File: src/rtl/msgdma_stream_arbiter_pkg.sv
// Shared types and helpers for the mSGDMA stream arbiter slice.
package msgdma_pkg;

   localparam int unsigned MSGDMA_N = 32;

   typedef enum logic {
      IDLE,
      XFER
   } arb_state_t;

   // Beat counter must be able to represent 0..PKT_LEN.
   function automatic int unsigned cnt_width(input int unsigned pkt_len);
      return $clog2(pkt_len + 1);
   endfunction

endpackage

File: src/rtl/msgdma_stream_arbiter_if.sv
// Requester-side and mSGDMA sink-side signals of the stream arbiter.
interface msgdma_stream_arbiter_if
   import msgdma_pkg::*;
#(
   parameter int unsigned N    = MSGDMA_N,
   parameter int unsigned NREQ = 2,
   parameter int unsigned CW   = 3
);

   logic [NREQ-1:0]   req_valid;
   logic [NREQ*N-1:0] req_data;
   logic [NREQ-1:0]   req_ready;
   logic [N-1:0]      src_data;
   logic              src_valid;
   logic              src_ready;
   logic              src_sop;
   logic              src_eop;
   logic [CW-1:0]     src_channel;
   logic [NREQ-1:0]   grant;
   logic              busy;

   modport master (
      output req_valid, req_data, src_ready,
      input  req_ready, src_data, src_valid, src_sop, src_eop, src_channel, grant, busy
   );

   modport slave (
      input  req_valid, req_data, src_ready,
      output req_ready, src_data, src_valid, src_sop, src_eop, src_channel, grant, busy
   );

endinterface

File: src/rtl/msgdma_stream_arbiter_rr_arbiter.sv
// Combinational round-robin pick: first request found searching from last+1, wrapping.
module rr_arbiter #(
   parameter int unsigned NREQ = 2,
   parameter int unsigned CW   = 3
) (
   input  logic [NREQ-1:0] req,
   input  logic [CW-1:0]   last,
   output logic [NREQ-1:0] gnt,
   output logic [CW-1:0]   idx
);

   logic            found;
   int unsigned     cand;
   logic [NREQ-1:0] rs;

   always_comb begin
      gnt   = '0;
      idx   = '0;
      found = 1'b0;
      cand  = 0;
      rs    = '0;
      for (int unsigned k = 1; k <= NREQ; k++) begin
         cand = (32'(last) + k) % NREQ;
         rs   = req >> cand;
         if (!found && rs[0]) begin
            found = 1'b1;
            gnt   = NREQ'(1) << cand;
            idx   = CW'(cand);
         end
      end
   end

endmodule

File: src/rtl/msgdma_stream_arbiter.sv
// Packet-atomic round-robin arbiter sharing one mSGDMA stream sink among NREQ producers.
module msgdma_stream_arbiter
   import msgdma_pkg::*;
#(
   parameter int unsigned N       = MSGDMA_N,
   parameter int unsigned NREQ    = 2,
   parameter int unsigned PKT_LEN = 4,
   parameter int unsigned CW      = 3
) (
   input logic                    clk,
   input logic                    reset,
   msgdma_stream_arbiter_if.slave bus
);

   localparam int unsigned CNTW = cnt_width(PKT_LEN);

   arb_state_t      state;
   logic [NREQ-1:0] grant_r;
   logic [NREQ-1:0] arb_gnt;
   logic [NREQ-1:0] req_ready_c;
   logic [CW-1:0]   chan_r;
   logic [CW-1:0]   last_r;
   logic [CW-1:0]   arb_idx;
   logic [CNTW-1:0] cnt;
   logic [N-1:0]    src_data_r;
   logic [N-1:0]    word_sel;
   logic [CW-1:0]   src_channel_r;
   logic            src_valid_r;
   logic            src_sop_r;
   logic            src_eop_r;
   logic            ofree;
   logic            accept;
   logic            last_beat;

   rr_arbiter #(
      .NREQ (NREQ),
      .CW   (CW)
   ) u_rr (
      .req  (bus.req_valid),
      .last (last_r),
      .gnt  (arb_gnt),
      .idx  (arb_idx)
   );

   // Ready depends only on registered state and src_ready, never on req_valid.
   always_comb begin
      ofree       = !src_valid_r || bus.src_ready;
      req_ready_c = (state == XFER) ? (grant_r & {NREQ{ofree}}) : '0;
      accept      = |(bus.req_valid & req_ready_c);
      last_beat   = (cnt == CNTW'(PKT_LEN - 1));
      word_sel    = N'(bus.req_data >> (32'(chan_r) * N));
   end

   always_ff @(posedge clk or posedge reset) begin
      if (reset) begin
         state         <= IDLE;
         grant_r       <= '0;
         chan_r        <= '0;
         last_r        <= CW'(NREQ - 1);
         cnt           <= '0;
         src_data_r    <= '0;
         src_channel_r <= '0;
         src_valid_r   <= 1'b0;
         src_sop_r     <= 1'b0;
         src_eop_r     <= 1'b0;
      end else begin
         if (src_valid_r && bus.src_ready && !accept)
            src_valid_r <= 1'b0;
         unique case (state)
            IDLE: begin
               if (|bus.req_valid) begin
                  grant_r <= arb_gnt;
                  chan_r  <= arb_idx;
                  cnt     <= '0;
                  state   <= XFER;
               end
            end
            XFER: begin
               if (accept) begin
                  src_data_r    <= word_sel;
                  src_channel_r <= chan_r;
                  src_valid_r   <= 1'b1;
                  src_sop_r     <= (cnt == '0);
                  src_eop_r     <= last_beat;
                  if (last_beat) begin
                     last_r  <= chan_r;
                     grant_r <= '0;
                     cnt     <= '0;
                     state   <= IDLE;
                  end else begin
                     cnt <= cnt + CNTW'(1);
                  end
               end
            end
            default: state <= IDLE;
         endcase
      end
   end

   assign bus.req_ready   = req_ready_c;
   assign bus.src_data    = src_data_r;
   assign bus.src_valid   = src_valid_r;
   assign bus.src_sop     = src_sop_r;
   assign bus.src_eop     = src_eop_r;
   assign bus.src_channel = src_channel_r;
   assign bus.grant       = grant_r;
   assign bus.busy        = (state == XFER) || src_valid_r;

endmodule

File: src/flat_wrapper.sv
// flat-port wrapper written by rule: the top's interface ports become plain ports
module msgdma_stream_arbiter_flat import msgdma_pkg::*;
#(
   parameter int unsigned N       = MSGDMA_N,
   parameter int unsigned NREQ    = 2,
   parameter int unsigned PKT_LEN = 4,
   parameter int unsigned CW      = 3
)
  (clk, reset, bus_req_valid, bus_req_data, bus_src_ready, bus_req_ready, bus_src_data, bus_src_valid, bus_src_sop, bus_src_eop, bus_src_channel, bus_grant, bus_busy);
  msgdma_stream_arbiter_if #(.N(N), .NREQ(NREQ), .CW(CW)) bus_i ();
  input logic clk;
  input logic reset;
  input wire logic [$bits(bus_i.req_valid)-1:0] bus_req_valid;
  input wire logic [$bits(bus_i.req_data)-1:0] bus_req_data;
  input wire logic [$bits(bus_i.src_ready)-1:0] bus_src_ready;
  output wire logic [$bits(bus_i.req_ready)-1:0] bus_req_ready;
  output wire logic [$bits(bus_i.src_data)-1:0] bus_src_data;
  output wire logic [$bits(bus_i.src_valid)-1:0] bus_src_valid;
  output wire logic [$bits(bus_i.src_sop)-1:0] bus_src_sop;
  output wire logic [$bits(bus_i.src_eop)-1:0] bus_src_eop;
  output wire logic [$bits(bus_i.src_channel)-1:0] bus_src_channel;
  output wire logic [$bits(bus_i.grant)-1:0] bus_grant;
  output wire logic [$bits(bus_i.busy)-1:0] bus_busy;
  assign bus_i.req_valid = bus_req_valid;
  assign bus_i.req_data = bus_req_data;
  assign bus_i.src_ready = bus_src_ready;
  assign bus_req_ready = bus_i.req_ready;
  assign bus_src_data = bus_i.src_data;
  assign bus_src_valid = bus_i.src_valid;
  assign bus_src_sop = bus_i.src_sop;
  assign bus_src_eop = bus_i.src_eop;
  assign bus_src_channel = bus_i.src_channel;
  assign bus_grant = bus_i.grant;
  assign bus_busy = bus_i.busy;
  msgdma_stream_arbiter #(.N(N), .NREQ(NREQ), .PKT_LEN(PKT_LEN), .CW(CW)) u_core (.clk(clk), .reset(reset), .bus(bus_i));
endmodule
File: config.mk
export PLATFORM = ihp-sg13g2
export DESIGN_NAME = msgdma_stream_arbiter_flat
export DESIGN_NICKNAME = d
export VERILOG_FILES = /design/src/rtl/msgdma_stream_arbiter_pkg.sv /design/src/rtl/msgdma_stream_arbiter_if.sv /design/src/rtl/msgdma_stream_arbiter_rr_arbiter.sv /design/src/rtl/msgdma_stream_arbiter.sv /design/src/flat_wrapper.sv
export SDC_FILE = /design/constraint.sdc
export NUM_CORES = 1
export LEC_CHECK = 0
export ABC_AREA = 1
export BUFFER_PORTS_ARGS = -buffer_cell sg13g2_buf_2
export CAP_MARGIN = 15
export CORE_UTILIZATION = 46
export DETAILED_ROUTE_END_ITERATION = 8
export PLACE_DENSITY = 0.79
export SETUP_SLACK_MARGIN = 0.05
export SYNTH_ARGS = -nofsm -noshare
export SYNTH_HDL_FRONTEND = slang
export SYNTH_HIERARCHICAL = 1
export SYNTH_SLANG_ARGS = --single-unit
File: constraint.sdc
create_clock -name clk -period 1.4 [get_ports clk]
set_input_delay 0.42 -clock clk [delete_from_list [all_inputs] [get_ports clk]]
set_output_delay 0.42 -clock clk [all_outputs]
set_load 0.02 [all_outputs]
### After elaboration in Yosys (flattened, before gate mapping)

Index checks and enable logic that the tools add are counted.

* reduce and logical (&&, ||, !) cells: 16
* add/sub/neg operators: 3
* bitwise logic cells: 3
* mux-type cells: 21
* shift operators: 5
* eq/ne operators: 4

Operators with widths (count)
* $shr 64x8->32: 1
* $mux 2: 6
* $mux 3: 4
* $mux 1: 8
* $pmux 3 s2: 1
* $reduce_and 2->1: 3
* $reduce_and 3->1: 2
* $and 2x2->2: 2
* $ne 2x2->1 const B: 2
* $pmux 2 s2: 1
* $reduce_or 2->1: 2
* $shl 1x1->2 const A: 2
* $shr 2x1->1: 2
* $add 3x1->3 const B: 1
* $eq 3x2->1 const B: 1
* $logic_and 1x1->1: 3
* $logic_not 1->1: 3
* $logic_not 3->1: 1
* $add 1x1->1 const B: 2
* $logic_or 1x1->1: 2
* $ne 2x1->1 const B: 1
* $pmux 1 s2: 1
* $not 1->1: 1

* output and inout port bits: 43
* bits of input ports: 69
* bits in registers: 48

### Longest topological paths before layout

Gate-level depths: netlist (run 1).

* word-level depth: 11
* mapped depth: 8
* depth with buffers taken out: 8

### Cells and area by module

Netlist (run 1), hierarchy kept.

By module, submodules not included
* msgdma_stream_arbiter: times used 1, cells an instance 298, area each 4828.1 µm², sequential area each 2449.4 µm²
* rr_arbiter: times used 1, cells an instance 9, area each 83.5 µm², sequential area each 0.0 µm²

### Least setup slack after synthesis (run 1)

No wires, ideal clock.

* path type: in2out
* start: in bus_src_ready
* end: out bus_req_ready[0]
* stages: 3
* required time: 0.980 ns
* path buffers: 0
* arrival time: 0.639 ns
* setup slack: 0.341 ns
* cells stage by stage: inv_4 nand2_2 and3_1

* cells in the longest elaborated chain, start to end: 3

RTL lines
* start: declaration: RTL line flat_wrapper.sv:15 `input wire logic [$bits(bus_i.src_ready)-1:0] bus_src_ready;`
* $logic_or 1x1->1: RTL line msgdma_stream_arbiter.sv:47 `ofree = !src_valid_r || bus.src_ready;`
* $and 2x2->2: RTL line msgdma_stream_arbiter.sv:48 `req_ready_c = (state == XFER) ? (grant_r & {NREQ{ofree}}) : '0;`
* $mux 2: RTL line msgdma_stream_arbiter.sv:48
* end: declaration: RTL line flat_wrapper.sv:16 `output wire logic [$bits(bus_i.req_ready)-1:0] bus_req_ready;`

No other way between the ends.

### Final worst setup path (run 1)

Ends and elaborated chain as after synthesis.

==> results.md, run 1 <==
- Input/output buffers: 111
- Core area: 9950 µm²
- CTS resizes: 0
- FP Rows: 26
- Achievable frequency: 0.832 GHz
- Final-report setup violation count: 0
- Data arrival, critical path: 0.78 ns
- First drt pass iteration count: 4
- Number of warning messages in the yosys log: 5
- TritonCTS clock tree: done
- Worst-skew pair later-pin latency: 0.22 ns
- Headroom to the max-slew limit: 90.8%
- Largest fanout on the critical path: 5
- Total vias in the final route: 2295
- Final antenna-violating net count: 0
- Height of the die: 137 µm
- Final number of hold-violating endpoints: 0
- Global placer's final weighted congestion: 0.575
- Clock tree sinks: 48
- Slowest Stage Delay on Critical Path: 0.12 ns
- Number of buffers created by CTS: 9
- Diodes inserted: 0
- TNS Setup: 0 ns
- Master of the slowest instance on the critical path: sg13g2_and3_1
- Slew at the pin closest to its max-slew limit: 0.230 ns
- Maximum number of pins on one net before global-route repair: 9
- Commonest cells after routing, fill and taps aside: sg13g2_buf_2 (116), sg13g2_nand2_1 (75), sg13g2_dfrbpq_1 (48)
- Global-route wire length before repair: 15.8 mm
- Most frequent standard cell in the layout excluding fill and tap cells: sg13g2_buf_2
- Avg Cell Area, Syn: 15.9 µm²
- Setup repair after global routing missed its margin: false
- Areal power density over the cells: 989 nW/µm²
- Crit start category: input port
- Total Die Area: 18800 µm²
- Largest vdd supply drop: 8.36 mV
- Gate Count Post-Synth: 301
- Post-layout worst setup margin: 0.199 ns
- Number of max-fanout violations in the final report: 0
- Worst path cell trace: buf_2 -> inv_4 -> nand2_2 -> and3_1 -> buf_2
- Post-layout net count: 507
- Buffer cell driving the clock tree root: sg13g2_buf_4
- DRT iter0 DRCs: 150
- Leakage component of the power: 288 nW
- Kind of path behind the tightest hold check: reg2reg
- Sum of overflow across all layers after global routing: 0
- Total routing usage reported by global routing: 7.36%
- Fin crit period: 1.20 ns
- Dpl ws: 0.0570 ns
- Mapped cell area: 4780 µm²
- Number of H-tree levels: 3
- Residual DRC count: 0
- Most used cell along the critical path: sg13g2_buf_2
- DIE WIDTH: 137 µm
- Routed wire per std cell: 23.1 µm
- Post-CTS Setup Bufs: 0
- CP Capture Type: output pin
- Layout area overhead: 22.2%
- Final critical-path share of the clock period: 85.8%
- Hold-fix buffers, CTS: 0
- Num ports: 112
- Filler cell count: 565
- Via count of the first global-routing pass: 2453
- Number of antenna violations at the first check in global routing: 0
- Tapcells: 0
- Final-report max-slew violation count: 0
- Result of the run: complete, no violations
- Fraction of layout instances using a drive strength above 1: 33.3%
- Routed via count divided by cell count: 5.26
- Worst Clk Skew: 0.00428 ns
- Critical path required time: 0.98 ns
- Count of max-cap constraint violations: 0
- Aggregate routed wire length: 10.1 mm
- Post-DP HPWL: 8.32 mm
- Maximum count of clock buffers along a single path: 2
- CP Class: in2out
- Starting density of the core: 48.0%
- Clk slew on worst S/H paths: 0.04 ns
==> cell type report <==
cell class	count	area (µm²)	area share, %
flip-flops and latches	48	2350	40.3
multi-input cells	212	1870	31.9
repair buffers	149	1370	23.5
clock buffers	9	131	2.24
inverters	16	107	1.83
tie cells	2	14.5	0.249
==> state kept, by name (all words and copies together), names as in the netlist, 2 cells and up <==
register	cells
u_core/chan_r	3
u_core/cnt	3
u_core/bus.src_data	32
u_core/bus.src_channel	3
u_core/bus.grant	2
==> path summary, 6_finish.rpt <==
kind / from / endpoint / slack, ns / cells past startpoint
min: u_core/cnt[2] / u_core/cnt[2] / 0.30 / 2
max: bus_src_ready / bus_req_ready[0] / 0.20 / 5
max in group asynchronous: reset / u_core/bus.src_data[11] / 0.63 / 4
min in group asynchronous: reset / u_core/bus.src_data[20] / 0.44 / 2
min reg2reg: u_core/cnt[2] / u_core/cnt[2] / 0.30 / 2
max reg2reg: u_core/state / u_core/bus.src_data[1] / 0.33 / 6
==> stage by stage <==
step	cells	power [mW]	instance area [µm²]	hold WS, ns	util, %
after floorplan	302	4.63	4790	0.264	-
after global placement	427	5.25	5710	0.278	57.4
after detailed placement	427	5.33	5710	0.286	57.4
after CTS	436	5.84	5840	0.299	58.7
after global routing	436	6.17	5840	0.313	58.7
final	436	5.77	5840	0.295	58.7
==> power by group <==
part	switching [mW]	internal, mW	total [mW]
sequential	0.242	2.81	3.05
combinational	1.32	0.903	2.22
clock	0.270	0.236	0.506
total	1.83	3.94	5.77
==> worst max-delay path: cells and delay by family <==
| kind | cells | cell delay [ns] |
|---|---|---|
| buf+inv | 3 | 0.18 |
| simple gates | 2 | 0.17 |
==> per-layer routing <==
layer	wire [µm]	share of wire (%)	track usage (%)	vias up
Metal4	178	1.8	0	0
Metal1	-	-	-	1278
Metal2	5230	52	18.1	988
Metal5	0	0	0	-
Metal3	4670	46	12.0	29
Power figures use the tool's default switching activity.
==> run 2: changes to the inputs <==
CORE_UTILIZATION = 25   (was 46)
PLACE_DENSITY = 0.48   (was 0.79)
==> results.md, run 2 (synthesis gave the netlist of run 1 again) <==
- Sum of overflow across all layers after global routing: 0 (unchanged)
- Number of H-tree levels: 3 (unchanged)
- Setup slack, reg-to-reg: 0.34 ns (was 0.33 ns)
- Hold slack: 0.292 ns (was 0.295 ns)
- Crit start category: register (was input port)
- Setup repair after global routing missed its margin: false (unchanged)
- CP Class: reg2out (was in2out)
- Num ports: 112 (unchanged)
- Worst path cell trace: buf_2 -> and3_1 -> buf_2 (was buf_2 -> inv_4 -> nand2_2 -> and3_1 -> buf_2)
- Number of max-fanout violations in the final report: 0 (unchanged)
- Worst Clk Skew: 0.00370 ns (was 0.00428 ns)
- Max FFs per register: 32 (unchanged)
- TritonCTS clock tree: done (unchanged)
- TNS Setup: 0 ns (unchanged)
- Aggregate routed wire length: 11.2 mm (was 10.1 mm)
- Fraction of layout instances using a drive strength above 1: 33.4% (was 33.3%)
- Total routing usage reported by global routing: 5.14% (was 7.36%)
- Largest vdd supply drop: 10.2 mV (was 8.36 mV)
- Areal power density over the cells: 999 nW/µm² (was 989 nW/µm²)
- Global placer's final weighted congestion: 0.554 (was 0.575)
- Maximum number of pins on one net before global-route repair: 9 (unchanged)
- Worst-skew pair later-pin latency: 0.23 ns (was 0.22 ns)
- RR Endpoint: u_core/bus.src_data[3] (was u_core/bus.src_data[1])
- CP Capture Type: output pin (unchanged)
- Combined flip-flop and latch cell area: 2350 µm² (unchanged)
- Reg2reg path depth: 6 (unchanged)
- Commonest cells after routing, fill and taps aside: sg13g2_buf_2 (117), sg13g2_nand2_1 (75), sg13g2_dfrbpq_1 (48) (was sg13g2_buf_2 (116), sg13g2_nand2_1 (75), sg13g2_dfrbpq_1 (48))
- Kind of path behind the tightest hold check: reg2reg (unchanged)
- Most used cell along the critical path: sg13g2_buf_2 (unchanged)
- Headroom to the max-slew limit: 90.3% (was 90.8%)
- Maximum count of clock buffers along a single path: 2 (unchanged)
- Count of max-cap constraint violations: 0 (unchanged)
- Slew at the pin closest to its max-slew limit: 0.243 ns (was 0.230 ns)
- Total Die Area: 30000 µm² (was 18800 µm²)
- DIE WIDTH: 173 µm (was 137 µm)
- Clock tree sinks: 48 (unchanged)
- Master of the slowest instance on the critical path: sg13g2_dfrbpq_1 (was sg13g2_and3_1)
- Height of the die: 173 µm (was 137 µm)
- Total cell area at the placement stage: 5690 µm² (was 5710 µm²)
- Layout area overhead: 21.7% (was 22.2%)
- Total vias in the final route: 2236 (was 2295)
- Tapcells: 0 (unchanged)
- Diodes inserted: 0 (unchanged)
- Clk slew on worst S/H paths: 0.05 ns (was 0.04 ns)
- Final standard cell count with taps included and fillers excluded: 434 (was 436)
- Hold-fix buffers, CTS: 0 (unchanged)
- Area of all placed cells without fillers: 5820 µm² (was 5840 µm²)
- Final-report setup violation count: 0 (unchanged)
- First drt pass iteration count: 4 (unchanged)
- Data arrival, critical path: 0.83 ns (was 0.78 ns)
- Most frequent standard cell in the layout excluding fill and tap cells: sg13g2_buf_2 (unchanged)
- Buffer cell driving the clock tree root: sg13g2_buf_4 (unchanged)
- Largest fanout on the critical path: 6 (was 5)
- Starting density of the core: 25.5% (was 48.0%)
- Total Power Consumption: 5.82 mW (was 5.77 mW)
- Routed wire per std cell: 25.9 µm (was 23.1 µm)
- DRT iter0 DRCs: 59 (was 150)
- Launching instance or port of the critical path: u_core/state (was bus_src_ready)
- Global-route wire length before repair: 17.2 mm (was 15.8 mm)
- Critical path required time: 0.98 ns (about the same)
- Post-DP HPWL: 8.96 mm (was 8.32 mm)
- Final antenna-violating net count: 0 (unchanged)
- Filler cell count: 1323 (was 565)
- Timing endpoint of the critical path: bus_req_ready[1] (was bus_req_ready[0])
- Residual DRC count: 0 (unchanged)
- Combined area of the multi-input logic cells: 1870 µm² (unchanged)
- Achievable frequency: 0.798 GHz (was 0.832 GHz)
- Core area: 18700 µm² (was 9950 µm²)
- Input/output buffers: 111 (unchanged)
- Final critical-path share of the clock period: 89.6% (was 85.8%)
- Final-report max-slew violation count: 0 (unchanged)
- Via count of the first global-routing pass: 2528 (was 2453)
- FP Rows: 36 (was 26)
- Fin crit period: 1.25 ns (was 1.20 ns)
- Post-layout net count: 505 (was 507)
- Worst flop-to-flop path startpoint: u_core/state (unchanged)
- Post-placement cell count: 425 (was 427)
- Result of the run: complete, no violations (unchanged)
- Slowest Stage Delay on Critical Path: 0.24 ns (was 0.12 ns)
- Final number of hold-violating endpoints: 0 (unchanged)
- Leakage component of the power: 826 nW (was 288 nW)
- Number of antenna violations at the first check in global routing: 0 (unchanged)
- Number of buffers created by CTS: 9 (unchanged)
- Routed via count divided by cell count: 5.15 (was 5.26)
-- run 2: changes by cell type in the layout (fill, tap and decap cells not counted) --
cell and delta:
sg13g2_buf_2 +1, sg13g2_buf_1 -2, sg13g2_buf_4 -1
-- run 2: through the flow --
stage               setup slack [ns]  util, %
floorplan                      0.341        -
global placement               0.111     30.3
detailed placement            0.0547     30.3
CTS                           0.0983     31.0
global route                  0.0677     31.0
finish                         0.146     31.0
-- run 2: critical path: cells and delay by family, from the launching register on --
family,cells,cell delay (ns)
flops,1,0.24
buf+inv,2,0.23
simple gates,1,0.13
-- run 2: layout make-up --
cell class,count,share of cell area [%]
inverter,16,1.84
tie,2,0.249
timing repair buffer,147,23.2
clock buffer,9,2.24
sequential,48,40.4
multi-input combinational,212,32.0
-- run 2: where the power goes --
part | internal, mW | switching [mW] | total (mW)
registers | 2.80 | 0.233 | 3.04
logic | 0.897 | 1.34 | 2.24
clock network | 0.237 | 0.300 | 0.538
-- run 2: what timing repair did --
| item | 4_1_cts | 5_1_grt |
|---|---|---|
| setup endpoints to repair | 0 | 2 |
| gates resized for setup | 0 | 1 |
| setup buffers | 0 | 0 |
-- run 2: worst min path at each step --
| stage | to | startpoint | depth (start not counted) | slack [ns] |
|---|---|---|---|---|
| after floorplan | u_core/cnt[2] | u_core/cnt[2] | 2 | 0.26 |
| after global placement | u_core/cnt[2] | u_core/cnt[2] | 2 | 0.28 |
| after detailed placement | u_core/bus.src_sop | u_core/bus.src_sop | 2 | 0.28 |
| after CTS | u_core/bus.src_sop | u_core/bus.src_sop | 2 | 0.30 |
| after global routing | u_core/bus.src_sop | u_core/bus.src_sop | 2 | 0.31 |
| final | u_core/bus.src_sop | u_core/bus.src_sop | 2 | 0.29 |
-- run 2: metal layers --
layer | share of wire (%) | global-route usage, % | wire length [µm]
Metal2 | 54 | 12.5 | 6090
Metal5 | 0 | 0 | 0
Metal3 | 46 | 8.50 | 5130
Metal4 | 0.053 | 0 | 6
==> run 3: changes to the inputs <==
CORE_MARGIN = 24   (was unset)
CORE_UTILIZATION = 40   (was 25)
PLACE_DENSITY = 0.7   (was 0.48)
==> results.md, run 3 (synthesis gave the netlist of run 1 again) <==
- Leakage component of the power: 385 nW (was 826 nW)
- Tapcells: 0 (unchanged)
- Height of the die: 157 µm (was 173 µm)
- Clk slew on worst S/H paths: 0.04 ns (was 0.05 ns)
- Final number of hold-violating endpoints: 0 (unchanged)
- Headroom to the max-slew limit: 91.3% (was 90.3%)
- Setup repair after global routing missed its margin: false (unchanged)
- Data arrival, critical path: 0.80 ns (was 0.83 ns)
- Fin crit period: 1.22 ns (was 1.25 ns)
- Total Die Area: 24800 µm² (was 30000 µm²)
- Routed via count divided by cell count: 5.33 (was 5.15)
- CP Class: reg2out (unchanged)
- Number of antenna violations at the first check in global routing: 0 (unchanged)
- Number of H-tree levels: 3 (unchanged)
- Launching instance or port of the critical path: u_core/state (unchanged)
- Worst path cell trace: buf_1 -> inv_2 -> nand2b_1 -> buf_2 (was buf_2 -> and3_1 -> buf_2)
- Most frequent standard cell in the layout excluding fill and tap cells: sg13g2_buf_2 (unchanged)
- TNS Setup: 0 ns (unchanged)
- Final antenna-violating net count: 0 (unchanged)
- Timing endpoint of the critical path: bus_busy (was bus_req_ready[1])
- Areal power density over the cells: 988 nW/µm² (was 999 nW/µm²)
- Total Power Consumption: 5.78 mW (was 5.82 mW)
- Core area: 11500 µm² (was 18700 µm²)
- TritonCTS clock tree: done (unchanged)
- Critical path required time: 0.98 ns (about the same)
- Starting density of the core: 41.5% (was 25.5%)
- Maximum count of clock buffers along a single path: 2 (unchanged)
- CP Capture Type: output pin (unchanged)
- Result of the run: complete, no violations (unchanged)
- Num ports: 112 (unchanged)
- Aggregate routed wire length: 10.9 mm (was 11.2 mm)
- Hold-fix buffers, CTS: 0 (unchanged)
- Slowest Stage Delay on Critical Path: 0.22 ns (was 0.24 ns)
- Worst flop-to-flop path startpoint: u_core/bus.src_valid (was u_core/state)
- Final critical-path share of the clock period: 87.2% (was 89.6%)
- Final-report max-slew violation count: 0 (unchanged)
- RR Endpoint: u_core/bus.src_data[31] (was u_core/bus.src_data[3])
- Maximum number of pins on one net before global-route repair: 9 (unchanged)
- Number of buffers created by CTS: 9 (unchanged)
- Post-CTS Setup Bufs: 0 (unchanged)
- Sum of overflow across all layers after global routing: 0 (unchanged)
- Crit start category: register (unchanged)
- Commonest cells after routing, fill and taps aside: sg13g2_buf_2 (115), sg13g2_nand2_1 (75), sg13g2_dfrbpq_1 (48) (was sg13g2_buf_2 (117), sg13g2_nand2_1 (75), sg13g2_dfrbpq_1 (48))
- Post-DP HPWL: 8.99 mm (was 8.96 mm)
- Routed wire per std cell: 24.6 µm (was 25.9 µm)
- FP Rows: 28 (was 36)
- Crit path buffers/inverters: 3 (was 2)
- Setup slack, reg-to-reg: 0.36 ns (was 0.34 ns)
- Global placer's final weighted congestion: 0.544 (was 0.554)
- Category of cells accounting for the largest share of critical-path delay: buffers and inverters (was flip-flops)
- Buffer cell driving the clock tree root: sg13g2_buf_4 (unchanged)
- Fraction of layout instances using a drive strength above 1: 32.0% (was 33.4%)
- Input/output buffers: 111 (unchanged)
- Largest vdd supply drop: 18.5 mV (was 10.2 mV)
- Area of all placed cells without fillers: 5840 µm² (was 5820 µm²)
- Post-layout utilization of the core: 50.7% (was 31.0%)
- Worst Clk Skew: 0.00473 ns (was 0.00370 ns)
- Master of the slowest instance on the critical path: sg13g2_dfrbpq_1 (unchanged)
- Total vias in the final route: 2349 (was 2236)
- Slew at the pin closest to its max-slew limit: 0.219 ns (was 0.243 ns)
- Max FFs per register: 32 (unchanged)
- Largest fanout on the critical path: 5 (was 6)
- Post-layout net count: 512 (was 505)
- First drt pass iteration count: 5 (was 4)
- DIE WIDTH: 157 µm (was 173 µm)
- Clock tree sinks: 48 (unchanged)
- Worst-skew pair later-pin latency: 0.23 ns (about the same)
- Number of max-fanout violations in the final report: 0 (unchanged)
- Diodes inserted: 0 (unchanged)
- Count of max-cap constraint violations: 0 (unchanged)
- CTS resizes: 0 (unchanged)
- Achievable frequency: 0.819 GHz (was 0.798 GHz)
- Total cell area at the placement stage: 5710 µm² (was 5690 µm²)
- Kind of path behind the tightest hold check: reg2reg (unchanged)
- Layout area overhead: 22.2% (was 21.7%)
- Hold Path Stages: 2 (unchanged)
- Residual DRC count: 0 (unchanged)
- Final-report setup violation count: 0 (unchanged)
- Total routing usage reported by global routing: 6.04% (was 5.14%)
- Reg2reg path depth: 7 (was 6)
- DRT iter0 DRCs: 115 (was 59)
- Number of cells on the critical path: 4 (was 3)
- Via count of the first global-routing pass: 2488 (was 2528)
- Global-route wire length before repair: 16.3 mm (was 17.2 mm)
## run 3: changes by cell type in the layout (fill, tap and decap cells not counted), sizes merged
cell,previous run,this run
buf,156,163
## run 3: final cells by class
cell class / count / area, µm²
repair buffers: 154 / 1380
fillers: 694 / 5690
multi-input cells: 212 / 1870
clock buffers: 9 / 131
tie cells: 2 / 14.5
flip-flops and latches: 48 / 2350
inverters: 16 / 107
## run 3: layer usage
metal   global-route usage [%]  wire length, µm  vias to the layer above
Metal1                       -                -                     1291
Metal2                    14.1             5460                     1033
Metal3                    10.4             5280                       25
Metal4                       0              124                        0
Metal5                       0                0                        -
## run 3: worst min-delay path by stage
stage,slack [ns],to,start
2_1_floorplan,0.26,u_core/cnt[2],u_core/cnt[2]
3_3_place_gp,0.28,u_core/cnt[2],u_core/cnt[2]
3_5_place_dp,0.28,u_core/cnt[2],u_core/cnt[2]
4_1_cts,0.30,u_core/cnt[2],u_core/cnt[2]
5_1_grt,0.32,u_core/cnt[2],u_core/cnt[2]
6_report,0.30,u_core/cnt[2],u_core/cnt[2]
## run 3: report_power, final
part | internal, mW | switching, mW
clock network | 0.236 | 0.277
registers | 2.80 | 0.243
logic | 0.880 | 1.33
total | 3.92 | 1.85
## run 3: worst min-delay path, delay by kind of cell, from the launching register on
kind                   cells  cell delay [ns]
flip-flops                 1             0.18
buffers and inverters      1             0.05
AND/OR/NAND/NOR            1             0.04
## run 3: stage by stage
step	hold WS [ns]	cells	setup slack, ns
3_5_place_dp	0.284	432	0.0779
5_1_grt	0.315	441	0.0829
3_3_place_gp	0.279	432	0.119
4_1_cts	0.298	441	0.157
6_report	0.296	441	0.179
2_1_floorplan	0.264	302	0.341
